`config.mk`:
```
export PLATFORM = asap7
export DESIGN_NAME = counter_arbiter_flat
export DESIGN_NICKNAME = d
export VERILOG_FILES = /design/src/rtl/counter_arbiter_if.sv /design/src/rtl/counter_arbiter.sv /design/src/flat_wrapper.sv
export SDC_FILE = /design/constraint.sdc
export NUM_CORES = 1
export LEC_CHECK = 0
export BUFFER_PORTS_ARGS = -buffer_cell BUFx2_ASAP7_75t_R
export CAP_MARGIN = 10
export CORE_MARGIN = 1.5
export CORE_UTILIZATION = 58
export CORNER = TC
export CTS_CLUSTER_SIZE = 10
export DETAILED_ROUTE_END_ITERATION = 8
export PLACE_DENSITY = 0.89
export SKIP_LAST_GASP = 1
export SLEW_MARGIN = 0
export SYNTH_ARGS = -nofsm -noshare
export SYNTH_HDL_FRONTEND = slang
export SYNTH_SLANG_ARGS = --single-unit
export TNS_END_PERCENT = 5
```
`constraint.sdc`:
```
# times in ps, capacitances in fF
create_clock -name clk -period 470 [get_ports clk]
set_clock_uncertainty 20 [all_clocks]
set_input_delay 23.5 -clock clk [delete_from_list [all_inputs] [get_ports clk]]
set_output_delay 23.5 -clock clk [all_outputs]
set_load 1 [all_outputs]
```
`src/rtl/counter_arbiter_if.sv`:
```
// Bundle of request/grant/counter signals shared between timing clients
// (master side) and the counter_arbiter scheduler (slave side).
interface counter_arbiter_if #(
    parameter int unsigned N = 4,
    parameter int unsigned R = 4
);
    logic [R-1:0]   req;
    logic [R*N-1:0] dur;
    logic [R-1:0]   gnt;
    logic [R-1:0]   done;
    logic           busy;
    logic [N-1:0]   count;

    modport master (
        output req, dur,
        input  gnt, done, busy, count
    );

    modport slave (
        input  req, dur,
        output gnt, done, busy, count
    );
endinterface

```
`src/rtl/counter_arbiter.sv`:
```
// Round-robin scheduler sharing one N-bit interval counter among R
// requesters: grants one requester, counts 0..D, then pulses its done.
module counter_arbiter #(
    parameter int unsigned N = 4,
    parameter int unsigned R = 4
) (
    input  logic              clk,
    input  logic              reset,
    counter_arbiter_if.slave  bus
);
    localparam int unsigned W = (R > 1) ? $clog2(R) : 1;

    localparam logic [0:0] IDLE  = 1'b0;
    localparam logic [0:0] COUNT = 1'b1;

    logic [0:0]   state;
    logic [N-1:0] d_q;
    logic [W-1:0] w_q;
    logic [W-1:0] ptr;
    logic [R-1:0] gnt_q;
    logic [R-1:0] done_q;
    logic         busy_q;
    logic [N-1:0] count_q;

    logic [R-1:0] eligible;
    logic         found;
    logic [W-1:0] idx;
    logic [W-1:0] win;
    logic [W-1:0] ptr_next;
    logic [N-1:0] win_dur;
    logic [R-1:0] win_onehot;

    // Winner search: first eligible index upward from ptr, wrapping modulo R.
    // A requester pulsing done this cycle is masked so it cannot be re-granted
    // straight out of its own completion.
    always_comb begin
        eligible = bus.req & ~done_q;
        found    = 1'b0;
        win      = '0;
        idx      = '0;
        for (int unsigned k = 0; k < R; k++) begin
            idx = W'((32'(ptr) + k) % R);
            if (!found && eligible[idx]) begin
                found = 1'b1;
                win   = idx;
            end
        end
    end

    // Duration, one-hot grant and next pointer for the selected winner.
    always_comb begin
        win_dur = '0;
        for (int unsigned i = 0; i < R; i++) begin
            if (W'(i) == win) begin
                win_dur = bus.dur[i*N +: N];
            end
        end
        win_onehot      = '0;
        win_onehot[win] = 1'b1;
        ptr_next        = (32'(win) + 1 == R) ? '0 : win + 1'b1;
    end

    // Arbitration and interval counting state machine.
    always_ff @(posedge clk) begin
        if (reset) begin
            state   <= IDLE;
            d_q     <= '0;
            w_q     <= '0;
            ptr     <= '0;
            gnt_q   <= '0;
            done_q  <= '0;
            busy_q  <= 1'b0;
            count_q <= '0;
        end else begin
            done_q <= '0;
            case (state)
                IDLE: begin
                    if (found) begin
                        state   <= COUNT;
                        gnt_q   <= win_onehot;
                        busy_q  <= 1'b1;
                        count_q <= '0;
                        d_q     <= win_dur;
                        w_q     <= win;
                        ptr     <= ptr_next;
                    end
                end
                COUNT: begin
                    if (!bus.req[w_q]) begin
                        state   <= IDLE;
                        gnt_q   <= '0;
                        busy_q  <= 1'b0;
                        count_q <= '0;
                    end else if (count_q == d_q) begin
                        state       <= IDLE;
                        gnt_q       <= '0;
                        busy_q      <= 1'b0;
                        count_q     <= '0;
                        done_q[w_q] <= 1'b1;
                    end else begin
                        count_q <= count_q + 1'b1;
                    end
                end
                default: begin
                    state <= IDLE;
                end
            endcase
        end
    end

    assign bus.gnt   = gnt_q;
    assign bus.done  = done_q;
    assign bus.busy  = busy_q;
    assign bus.count = count_q;
endmodule

```
`src/flat_wrapper.sv`:
```
// flat-port wrapper written by rule: the top's interface ports become plain ports
module counter_arbiter_flat 
#(
    parameter int unsigned N = 4,
    parameter int unsigned R = 4
)
  (clk, reset, bus_req, bus_dur, bus_gnt, bus_done, bus_busy, bus_count);
  counter_arbiter_if #(.N(N), .R(R)) bus_i ();
  input  logic clk;
  input  logic reset;
  input wire logic [$bits(bus_i.req)-1:0] bus_req;
  input wire logic [$bits(bus_i.dur)-1:0] bus_dur;
  output wire logic [$bits(bus_i.gnt)-1:0] bus_gnt;
  output wire logic [$bits(bus_i.done)-1:0] bus_done;
  output wire logic [$bits(bus_i.busy)-1:0] bus_busy;
  output wire logic [$bits(bus_i.count)-1:0] bus_count;
  assign bus_i.req = bus_req;
  assign bus_i.dur = bus_dur;
  assign bus_gnt = bus_i.gnt;
  assign bus_done = bus_i.done;
  assign bus_busy = bus_i.busy;
  assign bus_count = bus_i.count;
  counter_arbiter #(.N(N), .R(R)) u_core (.clk(clk), .reset(reset), .bus(bus_i));
endmodule
```
`asap7_excerpts/config.mk`:
```
# Excerpt of asap7/config.mk
# A value set with ?= is a default, which the design's own settings replace.
export DONT_USE_CELLS          = *x1p*_ASAP7* *xp*_ASAP7*
export DONT_USE_CELLS          += SDF* ICG*
export IO_PLACER_H             ?= M4
export IO_PLACER_V             ?= M5
export MIN_ROUTING_LAYER       ?= M2
export MIN_CLK_ROUTING_LAYER   ?= M4
export MAX_ROUTING_LAYER       ?= M7
```
`asap7_excerpts/tech.lef`:
```
# Excerpt of asap7/lef/asap7_tech_1x_201209.lef
LAYER M2
  TYPE ROUTING ;
  DIRECTION HORIZONTAL ;
  WIDTH 0.018 ;
  PITCH 0.045 0.036 ;
END M2
LAYER M3
  TYPE ROUTING ;
  DIRECTION VERTICAL ;
  PITCH 0.036 ;
  WIDTH 0.018 ;
END M3
LAYER M4
  TYPE ROUTING ;
  DIRECTION HORIZONTAL ;
  PITCH 0.048 ;
  WIDTH 0.024 ;
END M4
LAYER M5
  TYPE ROUTING ;
  DIRECTION VERTICAL ;
  PITCH 0.048 ;
  WIDTH 0.024 ;
END M5
LAYER M6
  TYPE ROUTING ;
  DIRECTION HORIZONTAL ;
  PITCH 0.064 ;
  WIDTH 0.032 ;
END M6
LAYER M7
  TYPE ROUTING ;
  DIRECTION VERTICAL ;
  PITCH 0.064 ;
  WIDTH 0.032 ;
  TYPE ROUTING ;
  DIRECTION VERTICAL ;
END M7
# Excerpt of asap7/lef/asap7sc7p5t_28_R_1x_220121a.lef
SITE asap7sc7p5t
  CLASS CORE ;
  SIZE 0.054 BY 0.270 ;
END asap7sc7p5t
```
`asap7_excerpts/setRC.tcl`:
```
# Excerpt of asap7/setRC.tcl
# Resistance in kohm and capacitance in fF, per um of wire. Final timing uses extracted values instead.
set_layer_rc -layer M2 -resistance 4.62311E-02 -capacitance 1.84542E-01
set_layer_rc -layer M3 -resistance 3.63251E-02 -capacitance 1.53955E-01
set_layer_rc -layer M4 -resistance 2.03083E-02 -capacitance 1.89434E-01
set_layer_rc -layer M5 -resistance 1.93005E-02 -capacitance 1.71593E-01
set_layer_rc -layer M6 -resistance 1.18619E-02 -capacitance 1.76146E-01
set_layer_rc -layer M7 -resistance 1.25311E-02 -capacitance 1.47030E-01
set_wire_rc -signal -resistance 3.23151E-02 -capacitance 1.73323E-01
set_wire_rc -clock -resistance 5.13971E-02 -capacitance 1.44549E-01
```
`asap7_excerpts/cells.lib`:
```
/* Parts of the Liberty data used for synthesis and timing (excerpt, values as in the source).
   Cells: for some kinds of gate, the type with the most instances after synthesis of run 1. Some
   cells of the worst setup path after layout of run 1 are included. Some of that path's arcs have
   their delay table, with only the index points near the path's slews and loads. Where several
   tables fit an arc's edges, the slowest sets its delay; tables that set no delay on this path are
   left out. Further tables are examples, with their first few index points only. Units and nominal
   conditions, the same in each file, are given once. Everything else is left out. */
/* asap7/lib/NLDM/asap7sc7p5t_AO_RVT_TT_nldm_211120.lib.gz */
library (asap7sc7p5t_AO_RVT_TT_nldm_211120) {
  delay_model : table_lookup;
  capacitive_load_unit (1,ff);
  leakage_power_unit : "1pW";
  time_unit : "1ps";
  voltage_unit : "1V";
  nom_temperature : 25;
  nom_voltage : 0.7;
  operating_conditions (PVT_0P7V_25C) {
    process : 1;
    temperature : 25;
    voltage : 0.7;
  }
  lu_table_template (delay_template_7x7_x1) {
    variable_1 : input_net_transition;
    variable_2 : total_output_net_capacitance;
  }
  cell (AO32x1_ASAP7_75t_R) {
    area : 0.11664;
    pin (Y) {
      direction : output;
      function : "(A1 * A2 * A3) + (B1 * B2)";
      max_capacitance : 46.08;
      timing () {
        related_pin : "A2";
        timing_sense : positive_unate;
        timing_type : combinational;
        when : "(A1 * A3 * B1 * !B2)";
        cell_fall (delay_template_7x7_x1) {
          index_1 ("40, 80");
          index_2 ("0.72, 1.44, 2.88");
          values ( \
            "36.9044, 40.3343, 46.0531", \
            "44.726, 48.3124, 54.225" \
          );
        }
      }
    }
    pin (A1) {
      direction : input;
      capacitance : 0.502399;
      rise_capacitance : 0.498511;
      fall_capacitance : 0.502399;
    }
    pin (A2) {
      direction : input;
      capacitance : 0.416872;
      rise_capacitance : 0.416872;
      fall_capacitance : 0.413182;
    }
    pin (A3) {
      direction : input;
      capacitance : 0.465327;
      rise_capacitance : 0.465327;
      fall_capacitance : 0.461051;
    }
    pin (B1) {
      direction : input;
      capacitance : 0.443051;
      rise_capacitance : 0.443051;
      fall_capacitance : 0.443037;
    }
    pin (B2) {
      direction : input;
      capacitance : 0.401133;
      rise_capacitance : 0.401133;
      fall_capacitance : 0.395474;
    }
  }
}
/* asap7/lib/NLDM/asap7sc7p5t_INVBUF_RVT_TT_nldm_220122.lib.gz */
library (asap7sc7p5t_INVBUF_RVT_TT_nldm_211120) {
  cell (INVx1_ASAP7_75t_R) {
    area : 0.04374;
    leakage_power () {
      value : 51.1588;
    }
    pin (Y) {
      direction : output;
      function : "!A";
      max_capacitance : 46.08;
    }
    pin (A) {
      direction : input;
      capacitance : 0.619928;
      rise_capacitance : 0.619928;
      fall_capacitance : 0.619647;
    }
  }
}
/* asap7/lib/NLDM/asap7sc7p5t_OA_RVT_TT_nldm_211120.lib.gz */
library (asap7sc7p5t_OA_RVT_TT_nldm_211120) {
  lu_table_template (delay_template_7x7_x1) {
    variable_1 : input_net_transition;
    variable_2 : total_output_net_capacitance;
  }
  cell (OA211x2_ASAP7_75t_R) {
    area : 0.11664;
    pin (Y) {
      direction : output;
      function : "(A1 * B * C) + (A2 * B * C)";
      max_capacitance : 92.16;
      timing () {
        related_pin : "C";
        timing_sense : positive_unate;
        timing_type : combinational;
        when : "(A1 * !A2 * B)";
        cell_rise (delay_template_7x7_x1) {
          index_1 ("5, 10");
          index_2 ("1.44, 2.88");
          values ( \
            "27.2437, 31.3882", \
            "28.2983, 32.4518" \
          );
        }
      }
    }
    pin (A1) {
      direction : input;
      capacitance : 0.488092;
      rise_capacitance : 0.483123;
      fall_capacitance : 0.488092;
    }
    pin (A2) {
      direction : input;
      capacitance : 0.516908;
      rise_capacitance : 0.516651;
      fall_capacitance : 0.516908;
    }
    pin (B) {
      direction : input;
      capacitance : 0.393812;
      rise_capacitance : 0.393812;
      fall_capacitance : 0.387549;
    }
    pin (C) {
      direction : input;
      capacitance : 0.404454;
      rise_capacitance : 0.404454;
      fall_capacitance : 0.395856;
    }
  }
}
/* asap7/lib/NLDM/asap7sc7p5t_SEQ_RVT_TT_nldm_220123.lib */
library (asap7sc7p5t_SEQ_RVT_TT_nldm_220123) {
  lu_table_template (delay_template_7x7) {
    variable_1 : input_net_transition;
    variable_2 : total_output_net_capacitance;
  }
  power_lut_template (passive_power_template_7x1) {
    variable_1 : input_transition_time;
  }
  cell (DFFHQNx1_ASAP7_75t_R) {
    area : 0.2916;
    leakage_power () {
      value : 229.737;
    }
    pin (QN) {
      direction : output;
      function : "IQN";
      max_capacitance : 46.08;
      timing () {
        related_pin : "CLK";
        timing_sense : non_unate;
        timing_type : rising_edge;
        cell_fall (delay_template_7x7) {
          index_1 ("20, 40");
          index_2 ("2.88, 5.76, 11.52");
          values ( \
            "63.9543, 76.3841, 97.0178", \
            "69.5821, 82.014, 102.663" \
          );
        }
      }
    }
    pin (CLK) {
      direction : input;
      capacitance : 0.474736;
      rise_capacitance : 0.474467;
      fall_capacitance : 0.474736;
      internal_power () {
        when : "(!D * !QN)";
        fall_power (passive_power_template_7x1) {
          index_1 ("5, 10");
          values ( \
            "0.573837, 0.570405" \
          );
        }
      }
    }
    pin (D) {
      direction : input;
      capacitance : 0.558822;
      rise_capacitance : 0.558822;
      fall_capacitance : 0.555706;
    }
    ff (IQN,IQNN) {
      clocked_on : "CLK";
      next_state : "!D";
    }
  }
}
/* asap7/lib/NLDM/asap7sc7p5t_SIMPLE_RVT_TT_nldm_211120.lib.gz */
library (asap7sc7p5t_SIMPLE_RVT_TT_nldm_211120) {
  lu_table_template (delay_template_7x7_x1) {
    variable_1 : input_net_transition;
    variable_2 : total_output_net_capacitance;
  }
  cell (AND2x2_ASAP7_75t_R) {
    area : 0.08748;
    leakage_power () {
      value : 149.786;
    }
    pin (Y) {
      direction : output;
      function : "(A * B)";
      max_capacitance : 92.16;
    }
    pin (A) {
      direction : input;
      capacitance : 0.483326;
      rise_capacitance : 0.483326;
      fall_capacitance : 0.470103;
    }
    pin (B) {
      direction : input;
      capacitance : 0.526322;
      rise_capacitance : 0.526025;
      fall_capacitance : 0.526322;
    }
  }
  cell (AND3x1_ASAP7_75t_R) {
    area : 0.08748;
    pin (Y) {
      direction : output;
      function : "(A * B * C)";
      max_capacitance : 46.08;
      timing () {
        related_pin : "C";
        timing_sense : positive_unate;
        timing_type : combinational;
        cell_rise (delay_template_7x7_x1) {
          index_1 ("10, 20, 40");
          index_2 ("5.76, 11.52");
          values ( \
            "46.3021, 69.1707", \
            "48.0218, 70.8849", \
            "51.1692, 74.0579" \
          );
        }
      }
    }
    pin (A) {
      direction : input;
      capacitance : 0.589755;
      rise_capacitance : 0.589102;
      fall_capacitance : 0.589755;
    }
    pin (B) {
      direction : input;
      capacitance : 0.553015;
      rise_capacitance : 0.553015;
      fall_capacitance : 0.541101;
    }
    pin (C) {
      direction : input;
      capacitance : 0.55229;
      rise_capacitance : 0.55229;
      fall_capacitance : 0.539277;
    }
  }
  cell (NAND2x1_ASAP7_75t_R) {
    area : 0.08748;
    leakage_power () {
      value : 91.2355;
    }
    pin (Y) {
      direction : output;
      function : "(!A) + (!B)";
      max_capacitance : 46.08;
    }
    pin (A) {
      direction : input;
      capacitance : 0.990183;
      rise_capacitance : 0.990183;
      fall_capacitance : 0.953971;
    }
    pin (B) {
      direction : input;
      capacitance : 0.990331;
      rise_capacitance : 0.988843;
      fall_capacitance : 0.990331;
    }
  }
  cell (OR2x2_ASAP7_75t_R) {
    area : 0.08748;
    pin (Y) {
      direction : output;
      function : "(A) + (B)";
      max_capacitance : 92.16;
      timing () {
        related_pin : "A";
        timing_sense : positive_unate;
        timing_type : combinational;
        cell_rise (delay_template_7x7_x1) {
          index_1 ("80, 160, 320");
          index_2 ("1.44, 2.88");
          values ( \
            "38.0545, 41.5903", \
            "49.3226, 53.1537", \
            "64.564, 68.8534" \
          );
        }
      }
    }
    pin (A) {
      direction : input;
      capacitance : 0.506717;
      rise_capacitance : 0.495458;
      fall_capacitance : 0.506717;
    }
    pin (B) {
      direction : input;
      capacitance : 0.520764;
      rise_capacitance : 0.520764;
      fall_capacitance : 0.519559;
    }
  }
  cell (OR3x1_ASAP7_75t_R) {
    area : 0.08748;
    leakage_power () {
      value : 98.7865;
    }
    pin (Y) {
      direction : output;
      function : "(A) + (B) + (C)";
      max_capacitance : 46.08;
      timing () {
        related_pin : "A";
        timing_sense : positive_unate;
        timing_type : combinational;
        cell_rise (delay_template_7x7_x1) {
          index_1 ("10, 20");
          index_2 ("0.72, 1.44, 2.88");
          values ( \
            "14.9804, 18.0349, 23.8598", \
            "17.8554, 20.9173, 26.7486" \
          );
        }
      }
    }
    pin (A) {
      direction : input;
      capacitance : 0.591509;
      rise_capacitance : 0.591509;
      fall_capacitance : 0.589412;
    }
    pin (B) {
      direction : input;
      capacitance : 0.553062;
      rise_capacitance : 0.541743;
      fall_capacitance : 0.553062;
    }
    pin (C) {
      direction : input;
      capacitance : 0.553348;
      rise_capacitance : 0.540973;
      fall_capacitance : 0.553348;
    }
  }
}
```
# Use of the excerpt's cells after synthesis of run 1
[synth_cells_by_type]
columns = ["lib_cell", "n", "area_um2"]
rows = [
  ["DFFHQNx1", 22, 6.415],
  ["INVx1", 22, 0.962],
  ["AND2x2", 12, 1.050],
  ["AND3x1", 10, 0.875],
  ["NAND2x1", 10, 0.875],
  ["OR3x1", 10, 0.875],
  ["OA211x2", 8, 0.933],
  ["OR2x2", 3, 0.262],
  ["AO32x1", 2, 0.233],
  ["types not in the excerpt (22)", 61, 7.348],
  ["total", 160, 19.829],
]

# Slew, load and delay along the final worst setup path of run 1
# Loads are pin plus wire capacitance. Wire resistance can move a delay away from a plain table lookup.
[layout_launch]
path_type = "flip-flop to flip-flop"
launch_clock_arrival_ps = 47.6
[layout_arcs]
columns = ["lib_cell", "pins", "edge_in_out", "wire_delay_in_ps", "input_transition_ps", "output_load_fF", "arc_delay_ps"]
rows = [
  ["DFFHQNx1", "CLK -> QN", "rise -> fall", 0.0, 35.7, 7.84, 88.0],
  ["AO32x1", "A2 -> Y", "fall -> fall", 0.4, 69.1, 1.06, 44.2],
  ["AOI22x1", "B1 -> Y", "fall -> rise", 0.1, 14.7, 0.75, 15.3],
  ["AND3x1", "C -> Y", "rise -> rise", 0.1, 23.8, 9.07, 61.3],
  ["OR2x2", "A -> Y", "rise -> rise", 0.3, 87.5, 2.08, 40.6],
  ["OR3x1", "A -> Y", "rise -> rise", 0.2, 16.0, 0.49, 15.7],
  ["OA211x2", "C -> Y", "rise -> rise", 0.0, 7.8, 0.70, 25.7],
]
[layout_path_end]
arrival_time_ps = 339.6
required_time_ps = 487.7
slack_ps = 148.1

==> metrics.csv, run 1 <==
stage,metric,value,unit
status,status,"finished, final reports clean",
power_and_ir_drop,internal_power,0.106,mW
timing,tns,0,ps
grt,grt_pass1_vias,1514,
routing,wl,404,um
clocking,cts_inserted_buffers,3,
clocking,cts_setup_buffers,0,
floorplan,start_util,60.0,%
timing,rsz0062_at_grt,false,
floorplan,coreArea,33.1,um2
floorplan,die-area,78.3,um2
setup_path,crit_type,reg2reg,
placement,routabilityCongestion,0.508,
routing,wl_per_cell,1.70,um
cells_and_area,final_cell_mix,"BUFx2, INVx1, DFFHQNx1",
clocking,hold_buffers,4,
cells_and_area,seqCellArea,6.42,um2
power_and_ir_drop,power_leakage,18.9,nW
synthesis,yosys_warnings,1,
placement,placed_cell_area,22.9,um2
synthesis,syn-num-nets,182,
synthesis,synth-seq-cells,22,
clocking,clock_latency,49,ps
placement,dp_worst_setup_slack,151,ps
power_and_ir_drop,power_density,6740,mW/mm2
timing,worst_pin_slew,95.8,ps
timing,whs,3.15,ps
cells_and_area,stdcell_count,238,
setup_path,worstPathMaxFanout,10,
min_path,holdCritPathClass,in2reg,
timing,setup_viol,0,
floorplan,die_w,8.85,um
synthesis,yosysTopAreaCell,DFFHQNx1,
synthesis,avgSynthCellArea,0.124,um2
placement,dp.cells,230,
grt,grt_max_degree,13,
power_and_ir_drop,peakVddDrop,0.00517,V
routing,vias,1573,
setup_path,crit_path_end_kind,flip-flop,
routing,drc,0,
power_and_ir_drop,p_clk_share,17.2,%
synthesis,ys.flop_type,DFFHQNx1,
cells_and_area,fill_cells,165,
clocking,cts_resized,0,
timing,max_freq,3110,MHz
placement,dp_hpwl,336,um
cells_and_area,n_antenna_cell,0,
timing,period_minus_slack,322,ps
routing,vias_per_cell,6.61,
timing,fin_crit_sh,68.5,%
cells_and_area,final_area,23.5,um2
setup_path,critPathRequiredTime,488,ps
synthesis,yosysUniqueCellTypes,31,
flow_run,maxCapViolCount,0,
synthesis,syn-cell-area,19.8,um2
synthesis,yosysSeqAreaShare,32.4,%
synthesis,synthTopCellsByArea,"DFFHQNx1, AND2x2, INVx1",
clocking,htree_levels,1,
synthesis,synthArstFlopShare,0,%
clocking,path_clk_slew,38,ps
cells_and_area,nets,219,
power_and_ir_drop,comb_power_share,36.5,%
grt,grt_pass1_wl,652,um
cells_and_area,layout_commonest_cell,BUFx2,
timing,fin_ws,148,ps
power_and_ir_drop,total_power,0.158,mW
routing,drt_iter0_markers,47,
cells_and_area,multiInputGateArea,11.7,um2
cells_and_area,layout-drive-gt1-share,41.8,%
placement,port_buffers,34,
synthesis,synth_top_area_share,32.4,%
power_and_ir_drop,switching_share,33.1,%
timing,hold_viol_final,0,
timing,final_max_slew_viol_count,0,
power_and_ir_drop,p_seq_share,46.3,%
synthesis,synthCells,160,
clocking,cts_tree,done,
cells_and_area,area_growth,18.5,%
grt,grt_overflow_total,0,
setup_path,arrival,340,ps
clocking,clock_path_buffers,2,
floorplan,ios,35,
clocking,cts_sinks,22,
power_and_ir_drop,netSwitchingPower,0.0524,mW
floorplan,rows,21,
grt,grt_use_total,6.37,%
routing,ant_nets,0,
routing,drtPass1Iterations,2,
floorplan,die_h,8.85,um
timing,relSlewSlack,70.1,%
setup_path,start_kind,flip-flop,
clocking,clock-root-buffer,BUFx2,
cells_and_area,finalCoreUtilization,71.0,%
[per-layer routing]
layer | vias up | GRT usage [%] | wire [um]
M1 | 626 | - | -
M2 | 813 | 12.4 | 140
M3 | 102 | 13.5 | 203
M4 | 32 | 2.32 | 31
M5 | 0 | 2.61 | 30
M6 | 0 | 0 | 0
M7 | - | 0 | 0
[registers in the layout (all words and copies together), names as in the netlist]
signal / count
u_core.state: 1
u_core.bus.count: 4
u_core.bus.gnt: 4
u_core.bus.done: 4
u_core.w_q: 2
u_core.d_q: 4
u_core.ptr: 2
u_core.bus.busy: 1
[layout make-up]
type / instances / area share, %
inverter: 23 / 4.35
multi-input combinational: 109 / 49.9
tap: 42 / 5.21
clock buffer: 4 / 1.43
sequential: 22 / 27.3
timing repair buffer: 38 / 11.8
[power by group through the flow]
stage	combinational (mW)	clock (mW)	sequential (mW)
CTS	0.0577	0.0275	0.0733
global placement	0.0558	0	0.0756
global route	0.0602	0.0289	0.0739
detailed placement	0.0570	0	0.0758
finish	0.0578	0.0271	0.0733
floorplan	0.0532	0	0.0722
[final timing paths]
kind,start,end,slack [ps],cells past startpoint
worst max-delay path,u_core.ptr[0],u_core.d_q[0],148,6
worst min-delay path,reset,u_core.bus.count[0],3,4
worst max register to register,u_core.ptr[0],u_core.d_q[0],148,6
worst min register to register,u_core.bus.busy,u_core.bus.busy,31,1
[Yosys cell counts (2+ instances only)]
cell and n:
AND3x1 10, NOR2x1 6, AOI211x1 2, NAND2x1 10, XNOR2x2 2, BUFx6f 3
INVx1 22, OR4x1 2, OAI22x1 4, OA211x2 8, AOI21x1 7, AO221x1 5
BUFx2 2, AO32x1 2, OAI21x1 3, AND2x2 12, OR3x1 10, XOR2x2 4
AO21x1 6, OA21x2 6, OR2x2 3, DFFHQNx1 22
[worst max-delay path, cell delays in order, from the launching register on]
cell,delay (ps)
DFFHQNx1,88
AO32x1,44
AOI22x1,15
AND3x1,61
OR2x2,41
OR3x1,16
OA211x2,26
[cells by family (layout without fill, tap and decap cells)]
family / count (synthesis) / in the layout / synth area share [%]
AO/OA/AOI/OAI: 45 / 45 / 27.4
AND/OR/NAND/NOR: 58 / 58 / 26.9
flip-flops: 22 / 22 / 32.4
XOR/XNOR: 6 / 6 / 4.85
buffers and inverters: 29 / 65 / 8.53
(Power assumes the default switching activity.)
==> run 2, diff against run 1 <==
--- a/config.mk
+++ b/config.mk
@@ -8,11 +8,11 @@
 export BUFFER_PORTS_ARGS = -buffer_cell BUFx2_ASAP7_75t_R
 export CAP_MARGIN = 10
 export CORE_MARGIN = 1.5
-export CORE_UTILIZATION = 58
+export CORE_UTILIZATION = 54
 export CORNER = TC
 export CTS_CLUSTER_SIZE = 10
 export DETAILED_ROUTE_END_ITERATION = 8
-export PLACE_DENSITY = 0.89
+export PLACE_DENSITY = 0.84
 export SKIP_LAST_GASP = 1
 export SLEW_MARGIN = 0
 export SYNTH_ARGS = -nofsm -noshare
==> constraint.sdc (replaced) <==
# times in ps, capacitances in fF
create_clock -name clk -period 310 [get_ports clk]
set_clock_uncertainty 20 [all_clocks]
set_input_delay 15.5 -clock clk [delete_from_list [all_inputs] [get_ports clk]]
set_output_delay 15.5 -clock clk [all_outputs]
set_load 1 [all_outputs]
==> metrics.csv, run 2 (synthesis results as in run 1) <==
stage,metric,value,unit,change
routing,vias,1584,,+0.70%
cells_and_area,finalCoreUtilization,71.5,%,+0.44 points
timing,max_freq,3320,MHz,+7.0%
clocking,path_clk_slew,35,ps,-3 ps
placement,port_buffers,34,,unchanged
placement,dp.cells,234,,+1.7%
timing,setup_viol,0,,unchanged
grt,grt_use_total,6.67,%,+0.31 points
clocking,htree_levels,1,,unchanged
routing,top_layer_used,M5,,
placement,placed_cell_area,23.2,um2,+1.5%
timing,relSlewSlack,70.5,%,+0.48 points
clocking,cts_tree,done,,
routing,wl,428,um,+5.9%
clocking,clock-root-buffer,BUFx2,,
grt,grt_pass1_wl,691,um,+6.0%
setup_path,critPathRequiredTime,322,ps,-166 ps
clocking,cts_sinks,22,,unchanged
clocking,clock_path_buffers,2,,unchanged
power_and_ir_drop,total_power,0.239,mW,+51%
timing,hold_viol_final,0,,unchanged
placement,routabilityCongestion,0.491,,-3.4%
cells_and_area,area_growth,22.5,%,
setup_path,crit_type,reg2reg,,
floorplan,die_h,9.06,um,+2.4%
timing,period_minus_slack,301,ps,-21.0 ps
grt,grt_overflow_total,0,,unchanged
status,status,"finished, final reports clean",,
routing,routed-wl-m3,210,um,+3.4%
routing,drc,0,,unchanged
routing,ant_nets,0,,unchanged
routing,drt_iter0_markers,30,,-36%
floorplan,coreArea,34.0,um2,+2.8%
routing,m2Wirelength,143,um,+2.1%
timing,worst_pin_slew,94.3,ps,-1.54 ps
setup_path,worstPathMaxFanout,8,,-2
grt,grt_max_degree,12,,-1
setup_path,arrival,313,ps,-27 ps
floorplan,rows,21,,unchanged
floorplan,die_w,9.06,um,+2.4%
routing,drtPass1Iterations,4,,+2
timing,tns,0,ps,unchanged
cells_and_area,stdcell_count,248,,+4.2%
power_and_ir_drop,peakVddDrop,0.00277,V,-46%
cells_and_area,n_antenna_cell,0,,unchanged
flow_run,maxCapViolCount,0,,unchanged
floorplan,die-area,82.1,um2,+4.9%
setup_path,crit_path_end_kind,flip-flop,,
clocking,clock_latency,46,ps,-2 ps
routing,wl_m4,43,um,+39%
routing,wl_per_cell,1.73,um,+1.7%
clocking,cts_inserted_buffers,3,,unchanged
grt,grt_pass1_vias,1579,,+4.3%
cells_and_area,final_area,24.3,um2,+3.4%
timing,rsz0062_at_grt,true,,
cells_and_area,final_cell_mix,"BUFx2, INVx1, DFFHQNx1",,
power_and_ir_drop,power_leakage,20.0,nW,+5.7%
setup_path,start_kind,flip-flop,,
cells_and_area,nets,230,,+5.0%
floorplan,start_util,58.3,%,-1.6 points
cells_and_area,layout_commonest_cell,BUFx2,,
min_path,holdCritPathClass,in2reg,,
timing,fin_crit_sh,97.1,%,+29 points
timing,final_max_slew_viol_count,0,,unchanged
floorplan,ios,35,,unchanged
placement,dp_hpwl,347,um,+3.3%
cells_and_area,layout-drive-gt1-share,46.6,%,+4.8 points
power_and_ir_drop,power_density,9820,mW/mm2,+46%
routing,vias_per_cell,6.39,,-3.4%
run 2: final cells by class:
cell class                      count  area (um2)
Multi-Input combinational cell    109        11.7
Fill cell                         182        9.70
Sequential cell                    22        6.46
Timing Repair Buffer               49        3.63
Tap cell                           42        1.22
Inverter                           23        1.02
Clock buffer                        3       0.219
run 2: final timing paths:
check	start	to	slack (ps)	cells after the start
hold reg to reg	u_core.bus.busy	u_core.bus.busy	31	1
setup / recovery	u_core.w_q[0]	u_core.bus.gnt[2]	9	6
hold / removal	bus_dur[15]	u_core.d_q[3]	2	3
setup reg to reg	u_core.w_q[0]	u_core.bus.gnt[2]	9	6
run 2: report_power, final:
group | switching, mW | internal [mW] | leakage (nW) | total (mW)
clock | 0.0234 | 0.0102 | 0.205 | 0.0335
sequential | 0.0122 | 0.0990 | 5.07 | 0.111
combinational | 0.0438 | 0.0500 | 14.7 | 0.0938
total | 0.0794 | 0.159 | 20.0 | 0.239
run 2: worst max-delay path, stage by stage (launching register included):
cell and delay (ps):
DFFHQNx2 77, NAND2x1 13, OA211x2 36, OR3x1 32, OR2x2 28, AO21x1 54
OAI22x1 26
run 2: metrics by stage:
step | setup slack, ps | hold slack (ps)
finish | 9.08 | 1.89
global route | -1.34 | 0.400
CTS | 4.76 | 0.00892
detailed placement | 4.38 | 27.5
global placement | 8.74 | 26.5
floorplan | 25.2 | 21.5
run 2: what timing repair did:
action	4_1_cts	5_1_grt
setup endpoints to repair	0	11
resized for setup	0	4
hold buffers	11	0
setup buffers	0	0
endpoints found under the hold margin	7	0
run 2: per-layer routing:
layer | track usage (%) | vias up
M7 | 0 | -
M1 | - | 647
M2 | 13.6 | 803
M4 | 2.00 | 26
M5 | 2.77 | 0
M6 | 0 | 0
M3 | 14.0 | 108
==> run 3, diff against run 2 <==
--- a/config.mk
+++ b/config.mk
@@ -8,11 +8,11 @@
 export BUFFER_PORTS_ARGS = -buffer_cell BUFx2_ASAP7_75t_R
 export CAP_MARGIN = 10
 export CORE_MARGIN = 1.5
-export CORE_UTILIZATION = 54
+export CORE_UTILIZATION = 49
 export CORNER = TC
 export CTS_CLUSTER_SIZE = 10
 export DETAILED_ROUTE_END_ITERATION = 8
-export PLACE_DENSITY = 0.84
+export PLACE_DENSITY = 0.81
 export SKIP_LAST_GASP = 1
 export SLEW_MARGIN = 0
 export SYNTH_ARGS = -nofsm -noshare
==> constraint.sdc (replaced) <==
# times in ps, capacitances in fF
create_clock -name clk -period 243 [get_ports clk]
set_clock_uncertainty 20 [all_clocks]
set_input_delay 12.15 -clock clk [delete_from_list [all_inputs] [get_ports clk]]
set_output_delay 12.15 -clock clk [all_outputs]
set_load 1 [all_outputs]
==> metrics.csv, run 3 (synthesis results as in run 1) <==
stage,metric,value,unit,change
status,status,"complete, but fails checks",,
status,violations,negative setup slack,,
power_and_ir_drop,power_density,12300,mW/mm2,+26%
placement,dp.cells,273,,+17%
timing,whs,2.67,ps,+0.780 ps
setup_path,critPathRequiredTime,271,ps,-50 ps
min_path,min_from,bus_dur[5],,
timing,fin_crit_sh,120,%,+23 points
clocking,clock-root-buffer,BUFx2,,
routing,drtPass1Iterations,3,,-1
cells_and_area,layout_commonest_cell,BUFx2,,
cells_and_area,nets,271,,+18%
placement,placed_cell_area,26.6,um2,+15%
routing,drt_iter0_markers,59,,+97%
timing,fin_ws,-48.3,ps,-57.3 ps
routing,wl_m4,39,um,-9.3%
cells_and_area,fill_cells,181,,-0.55%
timing,worst_pin_slew,64.4,ps,-29.9 ps
floorplan,ios,35,,unchanged
routing,vias,1883,,+19%
setup_path,start_kind,flip-flop,,
setup_path,reg2reg_from,u_core.ptr[0],,
power_and_ir_drop,total_power,0.350,mW,+47%
cells_and_area,stdcell_count,294,,+19%
setup_path,arrival,320,ps,+7 ps
cells_and_area,final_cell_mix,"BUFx2, BUFx3, INVx1",,
routing,wl,483,um,+13%
clocking,cts_sinks,22,,unchanged
clocking,path_clk_slew,38,ps,+3 ps
floorplan,die_w,9.36,um,+3.3%
clocking,clock_path_buffers,2,,unchanged
grt,grt_pass1_vias,1784,,+13%
routing,ant_nets,0,,unchanged
setup_path,crit_type,reg2reg,,
routing,routed-wl-m3,259,um,+23%
setup_path,worstPathMaxFanout,8,,unchanged
floorplan,coreArea,39.2,um2,+15%
timing,rsz0062_at_grt,true,,
cells_and_area,layout-drive-gt1-share,55.2,%,+8.6 points
grt,grt_pass1_wl,771,um,+12%
placement,port_buffers,34,,unchanged
setup_path,crit_path_end_kind,flip-flop,,
timing,relSlewSlack,79.9,%,+9.3 points
flow_run,maxCapViolCount,0,,unchanged
cells_and_area,area_growth,42.9,%,
floorplan,die_h,9.36,um,+3.3%
grt,grt_use_total,6.68,%,about the same
placement,dp_hpwl,377,um,+8.8%
routing,m2Wirelength,158,um,+10%
grt,grt_overflow_total,0,,unchanged
setup_path,critPathLaunch,u_core.ptr[0],,
floorplan,start_util,50.5,%,-7.8 points
cells_and_area,final_area,28.3,um2,+17%
cells_and_area,n_antenna_cell,0,,unchanged
timing,final_max_slew_viol_count,0,,unchanged
clocking,clock_latency,48,ps,+2 ps
clocking,htree_levels,1,,unchanged
min_path,holdCritPathClass,in2reg,,
clocking,cts_inserted_buffers,3,,unchanged
placement,routabilityCongestion,0.507,,+3.3%
routing,vias_per_cell,6.40,,+0.28%
power_and_ir_drop,power_leakage,26.3,nW,+32%
timing,hold_viol_final,0,,unchanged
floorplan,rows,23,,+9.5%
timing,setup_viol,22,,+22
clocking,cts_tree,done,,
floorplan,die-area,87.6,um2,+6.8%
timing,period_minus_slack,291,ps,-9.66 ps
routing,drc,0,,unchanged
routing,wl_per_cell,1.64,um,-4.8%
timing,max_freq,3430,MHz,+3.3%
grt,grt_max_degree,13,,+1
power_and_ir_drop,peakVddDrop,0.00486,V,+75%
run 3: changes by cell type in the layout (fill, tap and decap cells not counted):
cell      previous run  this run
BUFx2               48        50
BUFx3                4        39
BUFx4f               0         1
BUFx6f               0         4
DFFHQNx1            19        21
DFFHQNx2             3         1
NAND2x1             10         9
NAND2x2              1         2
run 3: report_power, final:
part	switching, mW	total (mW)	internal (mW)	leakage, nW
combinational	0.0688	0.160	0.0915	21.0
clock	0.0325	0.0528	0.0203	0.341
sequential	0.0111	0.137	0.126	4.97
total	0.112	0.350	0.238	26.3
run 3: final cells by class:
cell class	instances	area, um2	area share, %
timing repair buffer	90	7.42	26.2
clock buffer	4	0.335	1.18
sequential	22	6.43	22.7
inverter	23	1.02	3.60
multi-input combinational	109	11.8	41.6
tap	46	1.34	4.73
run 3: stage by stage:
stage / worst slack (ps) / utilization (%) / setup TNS (ps)
2_1_floorplan: -32.5 / - / -445
3_3_place_gp: -45.6 / 67.9 / -604
3_5_place_dp: -51.9 / 67.9 / -675
4_1_cts: -44.8 / 72.1 / -729
5_1_grt: -57.0 / 72.2 / -927
6_report: -48.3 / 72.2 / -782
run 3: worst paths after layout:
kind                          end  slack (ps)  depth (start not counted)
setup / recovery    u_core.d_q[3]         -48                          7
hold / removal      u_core.d_q[1]           3                          4
setup reg to reg    u_core.d_q[3]         -48                          7
hold reg to reg   u_core.bus.busy          30                          1
run 3: what timing repair did:
| action | 4_1_cts | 5_1_grt |
|---|---|---|
| hold buffers | 12 | 1 |
| setup buffers | 4 | 0 |
| setup endpoints to repair | 22 | 22 |
| pin swaps | 0 | 1 |
| resized for setup | 1 | 0 |
| hold endpoints to repair | 11 | 1 |
run 3: worst max-delay path, cell delays in order, from the launching register on:
cell and delay (ps):
DFFHQNx1 68, BUFx3 26, NAND3x1 12, OA211x2 40, OA21x2 37, AND2x2 26
OR3x1 28, OA211x2 35
run 3: routing by layer:
layer,up-vias,share of wire (%),global-route usage (%)
M1,730,-,-
M2,994,33,12.9
M3,130,54,15.3
M4,29,8.1,1.91
M5,0,5.2,1.88
M6,0,0,0
M7,-,0,0
